[src/rtl/lc4_issue_queue.sv]
// Four-slot in-order issue/retire queue: dispatch at tail, oldest-ready issue,
// out-of-order completion, in-order retirement from head.
module lc4_issue_queue (
    input  logic        clk,
    input  logic        rst,
    input  logic        dispatch,
    input  logic [15:0] dispatch_insn,
    input  logic        exec_ready,
    input  logic        complete,
    input  logic [1:0]  complete_tag,
    output logic [15:0] iq0_insn,
    output logic [15:0] iq1_insn,
    output logic [15:0] iq2_insn,
    output logic [15:0] iq3_insn,
    output logic [3:0]  iq_valid,
    output logic [3:0]  iq_issue,
    output logic [3:0]  iq_commit,
    output logic        rob_full,
    output logic        issue_valid,
    output logic [15:0] issue_insn,
    output logic [1:0]  issue_tag,
    output logic        retire_valid,
    output logic [1:0]  retire_tag,
    output logic [2:0]  count
);

    localparam int unsigned NUM_SLOTS = 4;
    localparam int unsigned INSN_W    = 16;
    localparam int unsigned TAG_W     = 2;
    localparam int unsigned CNT_W     = 3;

    logic [INSN_W-1:0]    insn_q [NUM_SLOTS];
    logic [NUM_SLOTS-1:0] valid_q;
    logic [NUM_SLOTS-1:0] issue_q;
    logic [NUM_SLOTS-1:0] commit_q;
    logic [TAG_W-1:0]     head_q;
    logic [TAG_W-1:0]     tail_q;
    logic [CNT_W-1:0]     count_q;

    logic             cand_found;
    logic [TAG_W-1:0] cand_idx;
    logic             dispatch_ok;
    logic             issue_fire;
    logic             complete_ok;
    logic             retire_fire;

    // Oldest valid, not-yet-issued slot, scanning forward from head.
    always_comb begin
        logic [TAG_W-1:0] idx;
        cand_found = 1'b0;
        cand_idx   = '0;
        idx        = '0;
        for (int i = 0; i < NUM_SLOTS; i++) begin
            idx = head_q + TAG_W'(i);
            if (!cand_found && valid_q[idx] && !issue_q[idx]) begin
                cand_found = 1'b1;
                cand_idx   = idx;
            end
        end
    end

    // Full is judged on registered count only, so a same-cycle retire never frees a slot for dispatch.
    assign rob_full     = (count_q == CNT_W'(NUM_SLOTS));
    assign dispatch_ok  = !rst && dispatch && !rob_full;
    assign issue_fire   = !rst && exec_ready && cand_found;
    assign complete_ok  = !rst && complete && valid_q[complete_tag] && issue_q[complete_tag];
    assign retire_fire  = !rst && valid_q[head_q] && commit_q[head_q];

    assign issue_valid  = issue_fire;
    assign issue_insn   = cand_found ? insn_q[cand_idx] : '0;
    assign issue_tag    = cand_found ? cand_idx : '0;
    assign retire_valid = retire_fire;
    assign retire_tag   = head_q;

    assign iq0_insn  = insn_q[0];
    assign iq1_insn  = insn_q[1];
    assign iq2_insn  = insn_q[2];
    assign iq3_insn  = insn_q[3];
    assign iq_valid  = valid_q;
    assign iq_issue  = issue_q;
    assign iq_commit = commit_q;
    assign count     = count_q;

    always_ff @(posedge clk) begin
        if (rst) begin
            for (int i = 0; i < NUM_SLOTS; i++) begin
                insn_q[i] <= '0;
            end
            valid_q  <= '0;
            issue_q  <= '0;
            commit_q <= '0;
            head_q   <= '0;
            tail_q   <= '0;
            count_q  <= '0;
        end else begin
            if (issue_fire) begin
                issue_q[cand_idx] <= 1'b1;
            end
            if (complete_ok) begin
                commit_q[complete_tag] <= 1'b1;
            end
            if (dispatch_ok) begin
                insn_q[tail_q]   <= dispatch_insn;
                valid_q[tail_q]  <= 1'b1;
                issue_q[tail_q]  <= 1'b0;
                commit_q[tail_q] <= 1'b0;
                tail_q           <= tail_q + TAG_W'(1);
            end
            // Retiring head slot never coincides with the other slot updates above.
            if (retire_fire) begin
                valid_q[head_q]  <= 1'b0;
                issue_q[head_q]  <= 1'b0;
                commit_q[head_q] <= 1'b0;
                head_q           <= head_q + TAG_W'(1);
            end
            count_q <= count_q + CNT_W'(dispatch_ok) - CNT_W'(retire_fire);
        end
    end

endmodule
[config.mk]
export PLATFORM = ihp-sg13g2
export DESIGN_NAME = lc4_issue_queue
export DESIGN_NICKNAME = d
export VERILOG_FILES = /design/src/rtl/lc4_issue_queue.sv
export SDC_FILE = /design/constraint.sdc
export NUM_CORES = 1
export LEC_CHECK = 0
export ABC_AREA = 1
export BUFFER_PORTS_ARGS = -buffer_cell sg13g2_buf_1
export CAP_MARGIN = 20
export CORE_UTILIZATION = 25
export CTS_CLUSTER_SIZE = 6
export DETAILED_ROUTE_END_ITERATION = 7
export PLACE_DENSITY = 0.52
export SLEW_MARGIN = 20
export SYNTH_ARGS = -nofsm -noshare
export SYNTH_HDL_FRONTEND = slang
export SYNTH_SLANG_ARGS = --single-unit
[constraint.sdc]
create_clock -name clk -period 1.9 [get_ports clk]
set_clock_uncertainty 0.15 [all_clocks]
set_input_delay 0.38 -clock clk [delete_from_list [all_inputs] [get_ports clk]]
set_output_delay 0.38 -clock clk [all_outputs]
set_load 0.05 [all_outputs]
[ihp-sg13g2_excerpts/config.mk]
# From ihp-sg13g2/config.mk (excerpt)
# The design's config.mk overrides what is set with ?=.
export DONT_USE_CELLS += \
sg13g2_lgcp_1 \
sg13g2_sighold \
sg13g2_slgcp_1 \
sg13g2_dfrbp_2
export CORE_MARGIN ?= 17.5
export PLACE_DENSITY ?= 0.65
export MIN_ROUTING_LAYER    ?= Metal2
export MAX_ROUTING_LAYER    ?= Metal5
[ihp-sg13g2_excerpts/tech.lef]
# From ihp-sg13g2/lef/sg13g2_tech.lef (excerpt)
LAYER Metal2
  TYPE ROUTING ;
  DIRECTION VERTICAL ;
  PITCH 0.48 ;
  WIDTH 0.20 ;
END Metal2
LAYER Metal3
  TYPE ROUTING ;
  DIRECTION HORIZONTAL ;
  PITCH 0.42 ;
  WIDTH 0.20 ;
END Metal3
LAYER Metal4
  TYPE ROUTING ;
  DIRECTION VERTICAL ;
  PITCH 0.48 ;
  WIDTH 0.20 ;
END Metal4
LAYER Metal5
  TYPE ROUTING ;
  DIRECTION HORIZONTAL ;
  PITCH 0.42 ;
  WIDTH 0.20 ;
END Metal5
# From ihp-sg13g2/lef/sg13g2_stdcell.lef (excerpt)
SITE CoreSite
  CLASS CORE ;
  SIZE 0.48 BY 3.78 ;
END CoreSite
[ihp-sg13g2_excerpts/setRC.tcl]
# From ihp-sg13g2/setRC.tcl (excerpt)
# Resistance in kohm and capacitance in pF, per um of wire. Final timing uses extracted values instead.
set_layer_rc -layer Metal2 -resistance 2.53519E-03 -capacitance 1.69121E-04
set_layer_rc -layer Metal3 -resistance 1.54329E-03 -capacitance 1.82832E-04
set_layer_rc -layer Metal4 -resistance 6.31424E-04 -capacitance 1.66454E-04
set_layer_rc -layer Metal5 -resistance 6.84051E-04 -capacitance 8.57431E-05
set_wire_rc -signal -resistance 2.07259E-03 -capacitance 1.73072E-04
set_wire_rc -clock -resistance 2.48603E-03 -capacitance 1.44812E-04
[ihp-sg13g2_excerpts/cells.lib]
/* Parts of the Liberty data used for synthesis and timing (excerpt, values as in the source).
   Cells: for some kinds of gate, the type with the most total area after synthesis of run 1. It
   also covers part of the worst setup path after synthesis of run 1. Some of that path's arcs have
   their delay table, with only the index points near the path's slews and loads. Everything else is
   left out. */
/* ihp-sg13g2/lib/sg13g2_stdcell_typ_1p20V_25C.lib */
library (sg13g2_stdcell_typ_1p20V_25C) {
  delay_model : table_lookup;
  capacitive_load_unit (1,pf);
  leakage_power_unit : "1pW";
  time_unit : "1ns";
  voltage_unit : "1V";
  input_threshold_pct_fall : 50;
  input_threshold_pct_rise : 50;
  nom_temperature : 25;
  nom_voltage : 1.2;
  output_threshold_pct_fall : 50;
  output_threshold_pct_rise : 50;
  slew_lower_threshold_pct_fall : 20;
  slew_lower_threshold_pct_rise : 20;
  slew_upper_threshold_pct_fall : 80;
  slew_upper_threshold_pct_rise : 80;
  operating_conditions (sg13g2_stdcell_typ_1p20V_25C) {
    process : 1;
    temperature : 25;
    voltage : 1.2;
  }
  lu_table_template (TIMING_DELAY_7x7ds1) {
    variable_1 : input_net_transition;
    variable_2 : total_output_net_capacitance;
  }
  cell (sg13g2_a21oi_1) {
    area : 9.072;
    pin (Y) {
      direction : "output";
      function : "!((A1*A2)+B1)";
      max_capacitance : 0.3;
      timing () {
        related_pin : "A2";
        timing_sense : negative_unate;
        timing_type : combinational;
        cell_rise (TIMING_DELAY_7x7ds1) {
          index_1 ("0.0186, 0.0966");
          index_2 ("0.001, 0.0234");
          values ( \
            "0.0549455, 0.186451", \
            "0.0831245, 0.219637" \
          );
        }
      }
    }
    pin (A1) {
      direction : "input";
      capacitance : 0.00301392;
      rise_capacitance : 0.00298592;
      fall_capacitance : 0.00304192;
    }
    pin (A2) {
      direction : "input";
      capacitance : 0.00304949;
      rise_capacitance : 0.00309582;
      fall_capacitance : 0.00300316;
    }
    pin (B1) {
      direction : "input";
      capacitance : 0.00287829;
      rise_capacitance : 0.0029488;
      fall_capacitance : 0.00280779;
    }
  }
  cell (sg13g2_buf_2) {
    area : 9.072;
    pin (X) {
      direction : "output";
      function : "A";
      max_capacitance : 0.6;
      timing () {
        related_pin : "A";
        timing_sense : positive_unate;
        timing_type : combinational;
        cell_rise (TIMING_DELAY_7x7ds1) {
          index_1 ("0.0186, 0.0966, 0.174");
          index_2 ("0.001, 0.0468");
          values ( \
            "0.0560683, 0.126202", \
            "0.0935084, 0.164723", \
            "0.117733, 0.190429" \
          );
        }
      }
    }
    pin (A) {
      direction : "input";
      capacitance : 0.00261926;
      rise_capacitance : 0.002663;
      fall_capacitance : 0.00257552;
    }
  }
  cell (sg13g2_dfrbpq_1) {
    area : 48.9888;
    cell_leakage_power : 510.516;
    pin (Q) {
      direction : "output";
      function : "IQ";
      max_capacitance : 0.3;
    }
    pin (CLK) {
      direction : "input";
      capacitance : 0.00276968;
      rise_capacitance : 0.00296935;
      fall_capacitance : 0.00253673;
    }
    pin (D) {
      direction : "input";
      capacitance : 0.00141962;
      rise_capacitance : 0.00140953;
      fall_capacitance : 0.00142972;
    }
    pin (RESET_B) {
      direction : "input";
      capacitance : 0.00508666;
      rise_capacitance : 0.00509659;
      fall_capacitance : 0.00507838;
    }
    ff (IQ,IQN) {
      clear : "RESET_B'";
      clocked_on : "CLK";
      next_state : "D";
    }
  }
  cell (sg13g2_inv_1) {
    area : 5.4432;
    pin (Y) {
      direction : "output";
      function : "!(A)";
      max_capacitance : 0.3;
      timing () {
        related_pin : "A";
        timing_sense : negative_unate;
        timing_type : combinational;
        cell_fall (TIMING_DELAY_7x7ds1) {
          index_1 ("0.0966, 0.174, 0.3294");
          index_2 ("0.001, 0.0234, 0.039");
          values ( \
            "0.0396842, 0.11785, 0.155482", \
            "0.0504068, 0.151895, 0.196172", \
            "0.0639681, 0.20284, 0.259958" \
          );
        }
      }
    }
    pin (A) {
      direction : "input";
      capacitance : 0.00286745;
      rise_capacitance : 0.0029192;
      fall_capacitance : 0.00281571;
    }
  }
  cell (sg13g2_nand2_1) {
    area : 7.2576;
    cell_leakage_power : 81.2456;
    pin (Y) {
      direction : "output";
      function : "!(A*B)";
      max_capacitance : 0.3;
      timing () {
        related_pin : "B";
        timing_sense : negative_unate;
        timing_type : combinational;
        cell_fall (TIMING_DELAY_7x7ds1) {
          index_1 ("0.0186, 0.0966");
          index_2 ("0.001, 0.0234");
          values ( \
            "0.0350609, 0.128175", \
            "0.0596944, 0.16506" \
          );
        }
      }
    }
    pin (A) {
      direction : "input";
      capacitance : 0.00288593;
      rise_capacitance : 0.00292764;
      fall_capacitance : 0.00284422;
    }
    pin (B) {
      direction : "input";
      capacitance : 0.00297812;
      rise_capacitance : 0.00309603;
      fall_capacitance : 0.0028602;
    }
  }
  cell (sg13g2_nor2_1) {
    area : 7.2576;
    cell_leakage_power : 82.9235;
    pin (Y) {
      direction : "output";
      function : "!(A+B)";
      max_capacitance : 0.3;
      timing () {
        related_pin : "A";
        timing_sense : negative_unate;
        timing_type : combinational;
        cell_fall (TIMING_DELAY_7x7ds1) {
          index_1 ("0.0186, 0.0966");
          index_2 ("0.001, 0.0234");
          values ( \
            "0.025147, 0.0766595", \
            "0.0514367, 0.123247" \
          );
        }
      }
    }
    pin (A) {
      direction : "input";
      capacitance : 0.00304068;
      rise_capacitance : 0.00301218;
      fall_capacitance : 0.00306918;
    }
    pin (B) {
      direction : "input";
      capacitance : 0.00291906;
      rise_capacitance : 0.00299277;
      fall_capacitance : 0.00284534;
    }
  }
  cell (sg13g2_o21ai_1) {
    area : 9.072;
    cell_leakage_power : 126.64;
    pin (Y) {
      direction : "output";
      function : "!((A1+A2)*B1)";
      max_capacitance : 0.3;
    }
    pin (A1) {
      direction : "input";
      capacitance : 0.00337155;
      rise_capacitance : 0.00346418;
      fall_capacitance : 0.00327892;
    }
    pin (A2) {
      direction : "input";
      capacitance : 0.0033406;
      rise_capacitance : 0.00352754;
      fall_capacitance : 0.00315366;
    }
    pin (B1) {
      direction : "input";
      capacitance : 0.00320963;
      rise_capacitance : 0.00329962;
      fall_capacitance : 0.00311964;
    }
  }
}
Yosys cells after proc, flatten, opt, wreduce, memory -nomap -nowiden. Memories as Yosys holds them, arrays and structs flattened. Cells that the tools add are included.

Bits in registers: 19. Memory bits (writable): 64. Memories: 1.

$add $sub $neg: 6. $lt $le $gt $ge: 11. Equal/unequal tests: 1. Multiplexer cells: 61. Bitwise logic cells: 10. Reduce and logical (&&, ||, !) cells: 30.

Memory list: insn_q (depth 4, bits a word 16, read ports 5, clocked after memory_dff 0, write ports 4, line 32) `logic [INSN_W-1:0] insn_q [NUM_SLOTS];`.

Operator list (number): $mux 4 (13); $mux 16 (2); $mux 1 (25); $bmux 1 s2 (11); $lt 2x3->1 const B (7); $and 4x4->4 (5); $logic_and 1x1->1 (20); $reduce_or 16->1 (1); $mux 2 (6); $or 4x4->4 (3); $logic_not 1->1 (9); $demux 1 s2 (4); $ge 2x1->1 const B (4); $not 4->4 (2); $add 2x1->2 const B (2); $add 2x2->2 const B (2); $add 3x1->3 (1); $eq 3x3->1 const B (1); $sub 3x1->3 (1).

Longest topological paths before layout. Gate-level depths: netlist of run 1.

Word-level depth: 29. Mapped depth: 19. Gate-level depth less buffers: 16.

Worst setup path after synthesis of run 1. Ideal clock, no wire load.

Path type: reg2out. Start point: register head_q[0] (netlist: retire_tag[0]). End point: output port issue_insn[4]. Arrival: 1.716 ns. Required time: 1.370 ns. Path slack: -0.346 ns. Stages on the path, launching flop included: 16. Path buffers: 3. Path through: dfrbpq_1 > buf_8 > nand3_1 > nand2_1 > nand2_1 > nand2_2 > nand2_1 > a21oi_1 > inv_1 > nand2_2 > buf_8 > buf_2 > nand3_1 > nand2_1 > nor2_1 > nor2b_1.

Cells in the longest elaborated chain, start to end: 19. Elaborated cells on any way between the ends: 43.

Ends and longest elaborated chain: start, declared (line 36) `logic [TAG_W-1:0] head_q;`; start signal, assigned (line 114) `head_q <= head_q + TAG_W'(1);`; $bmux 1 s2 (line 55) `if (!cand_found && valid_q[idx] && !issue_q[idx]) begin`; $mux 1 (implied by the code) (line 55); $logic_not 1->1 (line 55); $logic_and 1x1->1 (line 55); $mux 1 (line 55); $logic_not 1->1 (line 55); $logic_and 1x1->1 (2 in series) (line 55); $mux 1 (line 55); $logic_not 1->1 (line 55); $logic_and 1x1->1 (2 in series) (line 55); $mux 1 (line 55); $logic_not 1->1 (line 55); $logic_and 1x1->1 (2 in series) (line 55); $mux 2 (line 55); $mem_v2 4x16; $mux 16 (*) (line 70) `assign issue_insn = cand_found ? insn_q[cand_idx] : '0;`; end, declared (line 20) `output logic [15:0] issue_insn,`.

Every way passes the cells marked *; elsewhere a longest branch is shown, timed or not. The select of a mux whose other input is x is not followed.

Worst setup path after layout of run 1.
Start point: register head_q[0] (netlist: retire_tag[0]). End point: output port issue_insn[14].

Same word-level chain as after synthesis.

Cells and area after synthesis of run 1, for the excerpt's cell types.
Cells by type: dfrbpq_1 (number 83, area 4066.1 sq um); nand2_1 (number 139, area 1008.8 sq um); o21ai_1 (number 67, area 607.8 sq um); nor2_1 (number 37, area 268.5 sq um); inv_1 (number 46, area 250.4 sq um); a21oi_1 (number 13, area 117.9 sq um); buf_2 (number 10, area 90.7 sq um); types not in the excerpt (21) (number 174, area 1819.7 sq um); all cells (number 569, area 8230.0 sq um).

Cell delays on the worst setup path before layout of run 1. Ideal clock, no wire load.

Path type: reg2out. Clock arrival at the launching flip-flop: 0.0000 ns.

Arc by arc: dfrbpq_1 (arc CLK->Q, transitions rise->rise, input transition 0.0000 ns, fanout 6, output load 0.0790 pF, cell delay 0.3670 ns, output arrival 0.3670 ns); buf_8 (arc A->X, transitions rise->rise, input transition 0.3260 ns, fanout 10, output load 0.0328 pF, cell delay 0.1668 ns, output arrival 0.5338 ns); nand3_1 (arc B->Y, transitions rise->fall, input transition 0.0433 ns, fanout 1, output load 0.0029 pF, cell delay 0.0730 ns, output arrival 0.6068 ns); nand2_1 (arc B->Y, transitions fall->rise, input transition 0.0713 ns, fanout 2, output load 0.0059 pF, cell delay 0.0603 ns, output arrival 0.6671 ns); nand2_1 (arc A->Y, transitions rise->fall, input transition 0.0470 ns, fanout 2, output load 0.0083 pF, cell delay 0.0714 ns, output arrival 0.7385 ns); nand2_2 (arc B->Y, transitions fall->rise, input transition 0.0640 ns, fanout 3, output load 0.0120 pF, cell delay 0.0571 ns, output arrival 0.7956 ns); nand2_1 (arc B->Y, transitions rise->fall, input transition 0.0456 ns, fanout 1, output load 0.0030 pF, cell delay 0.0523 ns, output arrival 0.8479 ns); a21oi_1 (arc A2->Y, transitions fall->rise, input transition 0.0342 ns, fanout 2, output load 0.0087 pF, cell delay 0.1062 ns, output arrival 0.9540 ns); inv_1 (arc A->Y, transitions rise->fall, input transition 0.0996 ns, fanout 1, output load 0.0055 pF, cell delay 0.0559 ns, output arrival 1.0099 ns); nand2_2 (arc B->Y, transitions fall->rise, input transition 0.0383 ns, fanout 1, output load 0.0087 pF, cell delay 0.0426 ns, output arrival 1.0525 ns); buf_8 (arc A->X, transitions rise->rise, input transition 0.0346 ns, fanout 9, output load 0.0283 pF, cell delay 0.0744 ns, output arrival 1.1269 ns); buf_2 (arc A->X, transitions rise->rise, input transition 0.0282 ns, fanout 10, output load 0.0292 pF, cell delay 0.1039 ns, output arrival 1.2308 ns); nand3_1 (arc A->Y, transitions rise->fall, input transition 0.0700 ns, fanout 1, output load 0.0029 pF, cell delay 0.0726 ns, output arrival 1.3034 ns); nand2_1 (arc B->Y, transitions fall->rise, input transition 0.0763 ns, fanout 1, output load 0.0030 pF, cell delay 0.0524 ns, output arrival 1.3558 ns); nor2_1 (arc A->Y, transitions rise->fall, input transition 0.0374 ns, fanout 1, output load 0.0028 pF, cell delay 0.0362 ns, output arrival 1.3920 ns); nor2b_1 (arc A->Y, transitions fall->rise, input transition 0.0237 ns, fanout 1, output load 0.0500 pF, cell delay 0.3238 ns, output arrival 1.7158 ns).

Arrival: 1.7158 ns. Required time: 1.3700 ns. Path slack: -0.3458 ns.

==> results of run 1 <==
==> area by class of cell <==
type / count / area [um2]
fillers: 2135 / 20310
flip-flops and latches: 83 / 4077
clock buffers: 17 / 749.3
multi-input cells: 409 / 3703
tie cells: 83 / 602.4
inverters: 51 / 297.6
repair buffers: 220 / 2337
clock inverters: 13 / 70.76
==> routing by layer <==
layer   wire, um  up-vias  GRT usage [%]
Metal5         0        -              0
Metal2     11870     1954          15.04
Metal4       377        0         0.2240
Metal1         -     2424              -
Metal3     10530       46          11.10
==> repair_timing <==
| item | in CTS | in global routing |
|---|---|---|
| pin swaps | 3 | 8 |
| setup endpoints to repair | 19 | 22 |
| setup buffers | 6 | 5 |
| gates resized for setup | 18 | 26 |
==> final timing paths <==
path                    end           from  slack [ns]
max          issue_insn[14]  retire_tag[0]       -0.45
min reg2reg   insn_q[0][12]  insn_q[0][12]        0.15
min           insn_q[0][12]  insn_q[0][12]        0.15
max reg2reg     iq_issue[1]  retire_tag[0]        0.17
==> cell usage after synthesis, types with 3 or more instances <==
| master | number |
|---|---|
| a21oi_1 | 13 |
| a22oi_1 | 4 |
| buf_1 | 8 |
| buf_2 | 10 |
| buf_8 | 5 |
| dfrbpq_1 | 83 |
| inv_1 | 46 |
| inv_4 | 3 |
| nand2_1 | 139 |
| nand2_2 | 29 |
| nand3_1 | 65 |
| nor2_1 | 37 |
| nor2_2 | 16 |
| nor2b_1 | 8 |
| nor2b_2 | 9 |
| nor3_1 | 11 |
| o21ai_1 | 67 |
==> through the flow <==
stage          util, %  TNS, ns  instance area (um2)
2_1_floorplan        -   -1.930                 8876
3_5_place_dp     33.25   -1.899                10690
5_1_grt          36.82   -10.62                11840
6_report         36.82   -7.264                11840
4_1_cts          36.21   -6.654                11640
3_3_place_gp     33.25   -1.847                10690
==> state kept, by name, indices dropped and copies added, names as in the netlist <==
register / count
insn_q: 64
count: 3
tail_q: 2
iq_valid: 4
iq_commit: 4
iq_issue: 4
retire_tag: 2
==> worst min-delay path: stages, from the launching register on <==
cell and delay [ns]:
dfrbpq_1 0.18, nand2_1 0.04, o21ai_1 0.04
==> report_power, final <==
| part | total [mW] | switching [mW] | internal (mW) |
|---|---|---|---|
| Clock | 1.88 | 0.595 | 1.28 |
| Sequential | 2.47 | 0.0318 | 2.44 |
| Combinational | 0.472 | 0.309 | 0.163 |
==> cell families (layout without fill, tap and decap cells) <==
kind of cell,Yosys count,count (layout),share of synthesized area (%)
compound gates,87,87,9.875
xor+xnor,2,2,0.3527
buf+inv,76,301,7.209
flops,83,83,49.41
other cells,1,83,0.08819
simple gates,320,320,33.07
==> metrics.md, run 1 <==
| Metric | Value |
|---|---|
| Top Ports | `125` |
| H-tree levels | `4` |
| Final setup fails | `19` |
| Finished Layout Cells | `876` |
| Cell mode on critical path | `nor2_2` |
| Power per Cell Area | `407.3 nW/um2` |
| CTS Buffer Depth | `2` |
| Critical-path cell list | `inv_4 > buf_1 > nor2_2 > nor2_2 > inv_2 > nand2_2 > nand2_2 > inv_2 > nand3_1 > buf_1 > a21oi_2 > buf_4 > nand3_1 > nand2_1 > nor2_2 > nor2b_2 > buf_8` |
| Vias/cell | `5.050` |
| Syn Area/Cell | `14.46 um2` |
| Hold path depth | `2` |
| Worst path bufs/invs | `7` |
| DR vias | `approximately 4400` |
| Final nets | `888` |
| Rel. slew slack | `roughly nine tenths` |
| Slowest cell delay on critical path | `about 0.22 ns` |
| Pre-CTS worst setup slack | `-0.1431 ns` |
| Slowest CP cell | `dfrbpq_2` |
| CP startpoint kind | `register` |
| Synthesis warning total | `1` |
| Detailed Routing Iterations Pass 1 | `4` |
| Most frequent cells in the layout | `170 x buf_1, 121 x nand2_1, 83 x tiehi` |
| Failing checks | `max-fanout violations, negative setup slack` |
| Post-layout worst setup margin | `-0.4452 ns` |
| Die Wd | `between 200 and 250 um` |
| FF-to-FF path depth | `16` |
| Req. time, crit path | `1.37 ns` |
| Synth area leader | `dfrbpq_1` |
| Buffers on Ports | `124` |
| Worst slew pin tran | `between 0.2 and 0.3 ns` |
| Kind of critical path | `reg -> out` |
| Seq/Total Area, Yosys | `49.41%` |
| CP Depth | `17` |
| Post-layout min period | `between 2 and 2.5 ns` |
| Max cap viols | `0` |
| Vias in the first global route | `4703` |
| Final hold vios | `0` |
| Initial Util | `25.60%` |
| CTS tree | `built` |
| Yosys cell types | `28` |
| Synth top area cells | `dfrbpq_1 49%, nand2_1 12%, o21ai_1 7.4%` |
| Core Box Area | `32150 um2` |
| Status | `complete, but fails checks` |
| Clk pin slew, worst setup/hold paths | `0.03 ns` |
| Initial antenna violation count | `0` |
| Routed WL | `about 23 mm` |
| Min Hold Slack | `0.1486 ns` |
| CTS Sinks | `83` |
| Initial DRC count | `110` |
| Synthesized flop and latch total | `83` |
| Largest net degree at the start of global routing | `17` |
| Die Area | `between 40000 and 50000 um2` |
| Total Power | `between 4 and 5 mW` |
| Synthesized area | `8230 um2` |
| Placed Cells | `approximately 840` |
| Top-area cell type share of the netlist area | `49.41%` |
| Slew Viols, Final | `0` |
| Wire length per cell | `26.01 um` |
| Hold WC Path Type | `reg -> reg` |
| GP Congestion | `between 0.5 and 0.6` |
| Post-CTS Hold Buffers | `0` |
| Total CTS buffers | `17` |
| Maximum vdd drop | `between 0.005 and 0.006 V` |
| Crit. End Element | `output pin` |
| Period utilisation layout | `123.4%` |
| Max-fanout violation count | `1` |
| Detail Route Antenna Nets | `0` |
| Fmax | `between 400 and 500 MHz` |
| GRT Residual Overflow | `0` |
| GRT Total Usage | `6.489%` |
| WP data arrival | `1.82 ns` |
| CTS Root Cell | `buf_8` |
| Drt drc | `0` |
| Post-detail-place hpwl | `18.29 mm` |
| Post-Synthesis Cells | `569` |
| Family with the most delay on the worst path | `simple AND/OR/NAND/NOR gates` |
| DIE HEIGHT | `around 220 um` |
| Share of cells above drive strength 1 | `19.86%` |
| Row count | `47` |
| Crit-path max FO | `7` |
| Global-route wire length before repair | `33.86 mm` |
| Top_reg_cell synth | `dfrbpq_1` |
| Tapcells | `0` |
| P&R area growth vs syn | `43.83%` |
| Worst-Skew Late Latency | `0.30 ns` |
| Commonest non-fill, non-tap cell in the layout | `buf_1` |
| RSZ-0062 raised after global routing | `true` |
| # diodes | `0` |
| Leakage power | `1332 nW` |
Power figures use the tool's default switching activity.
==> inputs of run 2 (changes only) <==
--- a/config.mk
+++ b/config.mk
@@ -11,7 +11,7 @@
 export CORE_UTILIZATION = 25
 export CTS_CLUSTER_SIZE = 6
 export DETAILED_ROUTE_END_ITERATION = 7
-export PLACE_DENSITY = 0.52
+export PLACE_DENSITY_LB_ADDON = 0.15
 export SLEW_MARGIN = 20
 export SYNTH_ARGS = -nofsm -noshare
 export SYNTH_HDL_FRONTEND = slang
==> constraint.sdc (replaced) <==
create_clock -name clk -period 3 [get_ports clk]
set_clock_uncertainty 0.15 [all_clocks]
set_input_delay 0.6 -clock clk [delete_from_list [all_inputs] [get_ports clk]]
set_output_delay 0.6 -clock clk [all_outputs]
set_load 0.05 [all_outputs]
==> metrics.md, run 2 (synthesized netlist as in run 1, its figures left out) <==
| Metric | Value |
|---|---|
| Status | `complete, but fails checks` |
| Failing checks | `max-fanout violations` |
| Worst slew pin tran | `0.4764 ns (+0.2037 ns)` |
| Period utilisation layout | `93.49%` |
| Total CTS buffers | `17 (unchanged)` |
| CTS tree | `built` |
| GR Metal2 Demand/Resource | `16.06% (+1.0 points)` |
| Worst-Skew Late Latency | `0.30 ns (about the same)` |
| Setup_tns | `0 ns (+7.264 ns)` |
| Die Area | `46850 um2 (unchanged)` |
| WP data arrival | `2.05 ns (+0.23 ns)` |
| Most frequent cells in the layout | `139 x nand2_1, 138 x buf_1, 83 x tiehi` |
| Area post-placement | `10020 um2 (-6.3%)` |
| Reg-to-reg endpoint | `insn_q[3][8]` |
| Initial Util | `25.60% (unchanged)` |
| Global-route wire length before repair | `34.11 mm (+0.72%)` |
| Largest reg by FF count | `insn_q` |
| Max-fanout violation count | `1 (unchanged)` |
| Final setup fails | `0 (-19)` |
| Rel. slew slack | `81.00% (-8.1 points)` |
| Tapcells | `0 (unchanged)` |
| Fillcell total | `2191 (+2.6%)` |
| Final nets | `836 (-5.9%)` |
| R2R Setup Slk | `1.24 ns (+1.07 ns)` |
| Routed WL | `23.18 mm (+1.7%)` |
| CTS Root Cell | `buf_8` |
| GP Congestion | `0.5382 (-1.1%)` |
| Kind of critical path | `reg -> out` |
| FF-to-FF path depth | `11 (-5)` |
| Detail Route Antenna Nets | `0 (unchanged)` |
| Hold WC Path Type | `reg -> reg` |
| # diodes | `0 (unchanged)` |
| Max cap viols | `0 (unchanged)` |
| Max reg flops | `64 (unchanged)` |
| H-tree levels | `4 (unchanged)` |
| Metal3 Wirelength | `10.63 mm (+0.99%)` |
| Crit. End Element | `output pin` |
| Row count | `47 (unchanged)` |
| Post-CTS Hold Buffers | `0 (unchanged)` |
| Multi-input gate area | `3563 um2 (-3.8%)` |
| Req. time, crit path | `2.25 ns (+0.88 ns)` |
| Detailed Routing Iterations Pass 1 | `4 (unchanged)` |
| DIE HEIGHT | `216.4 um (unchanged)` |
| Drt drc | `0 (unchanged)` |
| Hold path depth | `2 (unchanged)` |
| Buffers on Ports | `124 (unchanged)` |
| Final core occ | `33.96% (-2.9 points)` |
| Metal2 WL | `12.25 mm (+3.2%)` |
| Busiest layer in global routing | `Metal2` |
| Fmax | `356.5 MHz` |
| RSZ-0062 raised after global routing | `false` |
| Top Ports | `125 (unchanged)` |
| Total Power | `3.043 mW (-37%)` |
| Post-layout min period | `between 2 and 3 ns` |
| DR vias | `4374 (-1.1%)` |
| Metal3 usage | `10.92% (-0.17 points)` |
| CP startpoint kind | `register` |
| CTS Buffer Depth | `2 (unchanged)` |
| WHS Endpoint | `insn_q[3][11]` |
| Post-detail-place hpwl | `18.69 mm (+2.2%)` |
| Final hold vios | `0 (unchanged)` |
| Sequential cell area | `4068 um2 (-0.22%)` |
| Commonest non-fill, non-tap cell in the layout | `nand2_1` |
| Hold Path Origin | `insn_q[3][11]` |
| Vias in the first global route | `4479 (-4.8%)` |
| GRT Metal4 Usage | `0% (-0.22 points)` |
| Vias/cell | `5.308 (+5.1%)` |
| Worst R2R Start | `count[1]` |
| GRT Total Usage | `6.614% (+0.12 points)` |
| Clk pin slew, worst setup/hold paths | `0.03 ns (about the same)` |
| P&R area growth vs syn | `32.65%` |
| CTS Sinks | `83 (unchanged)` |
| Min Hold Slack | `0.1526 ns (+0.004026 ns)` |
| Initial DRC count | `153 (+39%)` |
| Cell area after layout | `10920 um2 (-7.8%)` |
| DR WL Metal4 | `286 um (-24%)` |
| Largest net degree at the start of global routing | `17 (unchanged)` |
| Slew Viols, Final | `0 (unchanged)` |
| GRT Residual Overflow | `0 (unchanged)` |
| Wire length per cell | `28.13 um (+8.1%)` |
| Initial antenna violation count | `0 (unchanged)` |
| Crit-path max FO | `8 (+1)` |
| Power per Cell Area | `278.7 nW/um2 (-32%)` |
| Maximum vdd drop | `0.01093 V (+85%)` |
| Core Box Area | `32150 um2 (unchanged)` |
| Share of cells above drive strength 1 | `13.47% (-6.4 points)` |
| Leakage power | `1373 nW (+3.1%)` |
| Die Wd | `216.4 um (unchanged)` |
[run 2: changes by cell type in the layout (fill, tap and decap cells not counted), sizes merged]
cell / before / now
buf: 237 / 185
[run 2: power by group]
group / switching, mW / total (mW) / internal (mW)
clock network: 0.392 / 1.20 / 0.811
registers: 0.0225 / 1.57 / 1.54
logic: 0.189 / 0.271 / 0.0817
total: 0.603 / 3.04 / 2.44
[run 2: timing repair]
| action | 4_1_cts | 5_1_grt |
|---|---|---|
| pin swaps | 1 | 2 |
| gates resized for setup | 0 | 12 |
| hold endpoints to repair | 0 | 0 |
| setup buffers | 1 | 3 |
| setup endpoints to repair | 4 | 17 |
[run 2: per-stage QoR]
step / setup slack [ns] / cells
6_report: 0.1952 / 824
5_1_grt: 0.003738 / 824
4_1_cts: 0.02804 / 821
2_1_floorplan: 0.5342 / 651
3_3_place_gp: 0.3891 / 790
3_5_place_dp: 0.3311 / 790
[run 2: routing by layer]
layer	part of all wire [%]	up-vias
Metal1	-	2334
Metal2	53	1973
Metal3	46	67
Metal4	1.2	0
Metal5	0	-
[run 2: final cells by class]
| type | count | share of cell area, % |
|---|---|---|
| tie cells | 83 | 5.518 |
| multi-input cells | 409 | 32.64 |
| flip-flops and latches | 83 | 37.26 |
| inverters | 51 | 2.726 |
| clock buffers | 17 | 6.864 |
| repair buffers | 168 | 14.34 |
| clock inverters | 13 | 0.6482 |
[run 2: critical path, stage by stage (launching register included)]
cell      delay, ns
dfrbpq_2       0.24
inv_4          0.06
buf_2          0.11
nand2_2        0.05
nand2_2        0.06
nand2_1        0.05
nand2_2        0.08
nand2_2        0.06
nand2_1        0.05
a21oi_1        0.14
inv_1          0.07
nand2_2        0.06
buf_1          0.18
buf_2          0.19
nand3_1        0.09
nand2_1        0.07
nor2_2         0.05
nor2b_2        0.06
buf_8          0.10
[run 2: how the worst max path moves through the flow]
stage | from | endpoint | slack [ns] | depth (start not counted)
after floorplan | retire_tag[0] | issue_insn[4] | 0.53 | 15
after global placement | retire_tag[0] | issue_insn[12] | 0.39 | 18
after detailed placement | retire_tag[0] | issue_insn[13] | 0.33 | 20
after CTS | retire_tag[0] | issue_insn[12] | 0.03 | 18
after global routing | retire_tag[0] | issue_insn[13] | 0.004 | 17
final | retire_tag[0] | issue_insn[12] | 0.20 | 18
==> inputs of run 3 (changes only) <==
--- a/config.mk
+++ b/config.mk
@@ -8,11 +8,11 @@
 export ABC_AREA = 1
 export BUFFER_PORTS_ARGS = -buffer_cell sg13g2_buf_1
 export CAP_MARGIN = 20
-export CORE_UTILIZATION = 25
+export CORE_UTILIZATION = 59
 export CTS_CLUSTER_SIZE = 6
 export DETAILED_ROUTE_END_ITERATION = 7
 export PLACE_DENSITY_LB_ADDON = 0.15
-export SLEW_MARGIN = 20
+export SLEW_MARGIN = 30
 export SYNTH_ARGS = -nofsm -noshare
 export SYNTH_HDL_FRONTEND = slang
 export SYNTH_SLANG_ARGS = --single-unit
==> metrics.md, run 3 (synthesized netlist as in run 1, its figures left out) <==
| Metric | Value |
|---|---|
| Post-CTS Hold Buffers | `0 (unchanged)` |
| Metal3 Wirelength | `9.154 mm (-14%)` |
| Vias/cell | `5.697 (+7.3%)` |
| DIE HEIGHT | `153.1 um (-29%)` |
| Initial antenna violation count | `0 (unchanged)` |
| Detail Route Antenna Nets | `0 (unchanged)` |
| Most frequent cells in the layout | `144 x buf_1, 138 x nand2_1, 83 x tiehi` |
| Leakage power | `233.3 nW (-83%)` |
| Commonest non-fill, non-tap cell in the layout | `buf_1` |
| Setup_tns | `0 ns (unchanged)` |
| Die Area | `23440 um2 (-50%)` |
| Reg-to-reg endpoint | `iq_issue[3]` |
| Fmax | `347.7 MHz (-2.5%)` |
| Post-layout min period | `2.876 ns (+0.07155 ns)` |
| Tapcells | `0 (unchanged)` |
| Rel. slew slack | `87.43% (+6.4 points)` |
| H-tree levels | `4 (unchanged)` |
| Final setup fails | `0 (unchanged)` |
| CTS tree | `built` |
| Metal2 WL | `10.59 mm (-14%)` |
| Worst R2R Start | `retire_tag[0]` |
| Crit-path max FO | `8 (unchanged)` |
| Detailed Routing Iterations Pass 1 | `5 (+1)` |
| Slowest cell delay on critical path | `0.23 ns (about the same)` |
| P&R area growth vs syn | `29.72%` |
| Slowest CP cell | `dfrbpq_2` |
| Max-fanout violation count | `1 (unchanged)` |
| Wire length per cell | `25.48 um (-9.4%)` |
| DR WL Metal4 | `1.465 mm (+410%)` |
| Busiest layer in global routing | `Metal2` |
| Total CTS buffers | `17 (unchanged)` |
| Largest net degree at the start of global routing | `17 (unchanged)` |
| Crit. End Element | `output pin` |
| Pre-CTS worst setup slack | `0.1693 ns (-0.1617 ns)` |
| CTS Root Cell | `buf_4` |
| Global-route wire length before repair | `32.95 mm (-3.4%)` |
| WHS Endpoint | `insn_q[3][3]` |
| DR vias | `4746 (+8.5%)` |
| GRT Total Usage | `12.35% (+5.7 points)` |
| Family with the most delay on the worst path | `simple AND/OR/NAND/NOR gates` |
| Clock share of power | `28.2% (-11 points)` |
| Worst slew pin tran | `0.3152 ns (-0.1611 ns)` |
| Worst-Skew Late Latency | `0.33 ns (+0.03 ns)` |
| Part of the power in registers | `61.1% (+9.6 points)` |
| Req. time, crit path | `2.25 ns (about the same)` |
| Kind of critical path | `reg -> out` |
| Routed WL | `21.23 mm (-8.4%)` |
| Internal Pwr Total | `2.040 mW (-16%)` |
| Metal3 usage | `18.66% (+7.7 points)` |
| Final nets | `845 (+1.1%)` |
| Min Hold Slack | `0.1507 ns (-0.001951 ns)` |
| CTS Sinks | `83 (unchanged)` |
| Sw Ratio | `20.25% (+0.42 points)` |
| Initial Util | `61.71% (+36 points)` |
| Placed Cells | `790 (unchanged)` |
| R2R Setup Slk | `1.03 ns (-0.21 ns)` |
| Maximum vdd drop | `0.003545 V (-68%)` |
| Buffers on Ports | `124 (unchanged)` |
| Largest reg by FF count | `insn_q` |
| Hold WC Path Type | `reg -> reg` |
| FF-to-FF path depth | `17 (+6)` |
| Failing checks | `max-fanout violations` |
| Power per Cell Area | `239.6 nW/um2 (-14%)` |
| WP data arrival | `2.13 ns (+0.08 ns)` |
| Die Wd | `153.1 um (-29%)` |
| Core Box Area | `13340 um2 (-59%)` |
| CP startpoint kind | `register` |
| Drt drc | `0 (unchanged)` |
| CTS Buffer Depth | `2 (unchanged)` |
| Combinational share of power | `10.7% (+1.8 points)` |
| Hold Path Origin | `insn_q[3][3]` |
| GR Metal2 Demand/Resource | `31.65% (+16 points)` |
| Area post-placement | `9997 um2 (-0.20%)` |
| Worst path bufs/invs | `8 (+2)` |
| Row count | `30 (-36%)` |
| Slew Viols, Final | `0 (unchanged)` |
| Final hold vios | `0 (unchanged)` |
| Critical-path cell list | `buf_8 > buf_2 > nor2_2 > nor2_2 > inv_2 > nand2_1 > nand2_2 > inv_2 > nand2_1 > nor2_1 > nor2_2 > inv_4 > buf_4 > buf_8 > nand3_1 > nand2_1 > nor2_1 > nor2b_1 > buf_8` |
| # diodes | `0 (unchanged)` |
| P_sw | `518.2 uW (-14%)` |
| Post-layout worst setup margin | `0.1237 ns (-0.07155 ns)` |
| Share of cells above drive strength 1 | `14.41% (+0.93 points)` |
| GRT Metal4 Usage | `0.7406% (+0.74 points)` |
| Hold path depth | `2 (unchanged)` |
| Cell area after layout | `10680 um2 (-2.2%)` |
| Top Ports | `125 (unchanged)` |
| Clk pin slew, worst setup/hold paths | `0.04 ns (about the same)` |
| GRT Residual Overflow | `0 (unchanged)` |
| Post-detail-place hpwl | `16.67 mm (-11%)` |
| Vias in the first global route | `4831 (+7.9%)` |
| Final core occ | `80.05% (+46 points)` |
| Max cap viols | `0 (unchanged)` |
| Period utilisation layout | `95.88% (+2.4 points)` |
| Initial DRC count | `564 (+270%)` |
| Status | `complete, but fails checks` |
| Total Power | `2.558 mW (-16%)` |
| GP Congestion | `0.5393 (+0.20%)` |
| Finished Layout Cells | `833 (+1.1%)` |
| Max reg flops | `64 (unchanged)` |
## run 3: cell types whose count changed in the layout (fill, tap and decap cells not counted)
cell / change
a21oi_1: -2
a21oi_2: +2
buf_1: +6
buf_16: -16
buf_2: +1
buf_4: +2
buf_8: +16
nand2_1: -1
nand2_2: +1
nor2_1: -2
nor2_2: +2
nor2b_1: -1
nor2b_2: +1
## run 3: metal layers
layer,up-vias,share of wire (%)
Metal4,5,6.9
Metal3,250,43
Metal1,2338,-
Metal5,-,0.090
Metal2,2153,50
## run 3: how the worst max path moves through the flow
| stage | start | to | slack [ns] | cells past startpoint |
|---|---|---|---|---|
| 2_1_floorplan | retire_tag[0] | issue_insn[4] | 0.53 | 15 |
| 3_3_place_gp | retire_tag[0] | issue_insn[7] | 0.34 | 18 |
| 3_5_place_dp | retire_tag[0] | issue_insn[7] | 0.17 | 18 |
| 4_1_cts | retire_tag[0] | issue_insn[7] | 0.03 | 19 |
| 5_1_grt | retire_tag[0] | issue_insn[7] | -0.04 | 19 |
| 6_report | retire_tag[0] | issue_insn[2] | 0.12 | 19 |
## run 3: what timing repair did
item / in CTS / in global routing
pin swaps: 1 / 2
setup buffers: 2 / 13
gates resized for setup: 13 / 19
setup endpoints to repair: 15 / 16
## run 3: area by class of cell
type | count | area [um2]
clock buffer | 17 | 391.9
clock inverter | 13 | 70.76
fill | 571 | 2660
inverter | 51 | 297.6
multi-input combinational | 409 | 3589
sequential | 83 | 4068
tie | 83 | 602.4
timing repair buffer | 177 | 1657
## run 3: power by group through the flow
stage	sequential (mW)	clock, mW	combinational [mW]
2_1_floorplan	1.63	0	0.128
3_3_place_gp	1.58	0	0.255
3_5_place_dp	1.58	0	0.261
4_1_cts	1.56	0.722	0.265
5_1_grt	1.57	0.769	0.294
6_report	1.56	0.722	0.273
## run 3: worst min-delay path: cells and delay by family, from the launching register on
kind            cells  cell delay (ns)
compound gates      1             0.04
flops               1             0.18
simple gates        1             0.04
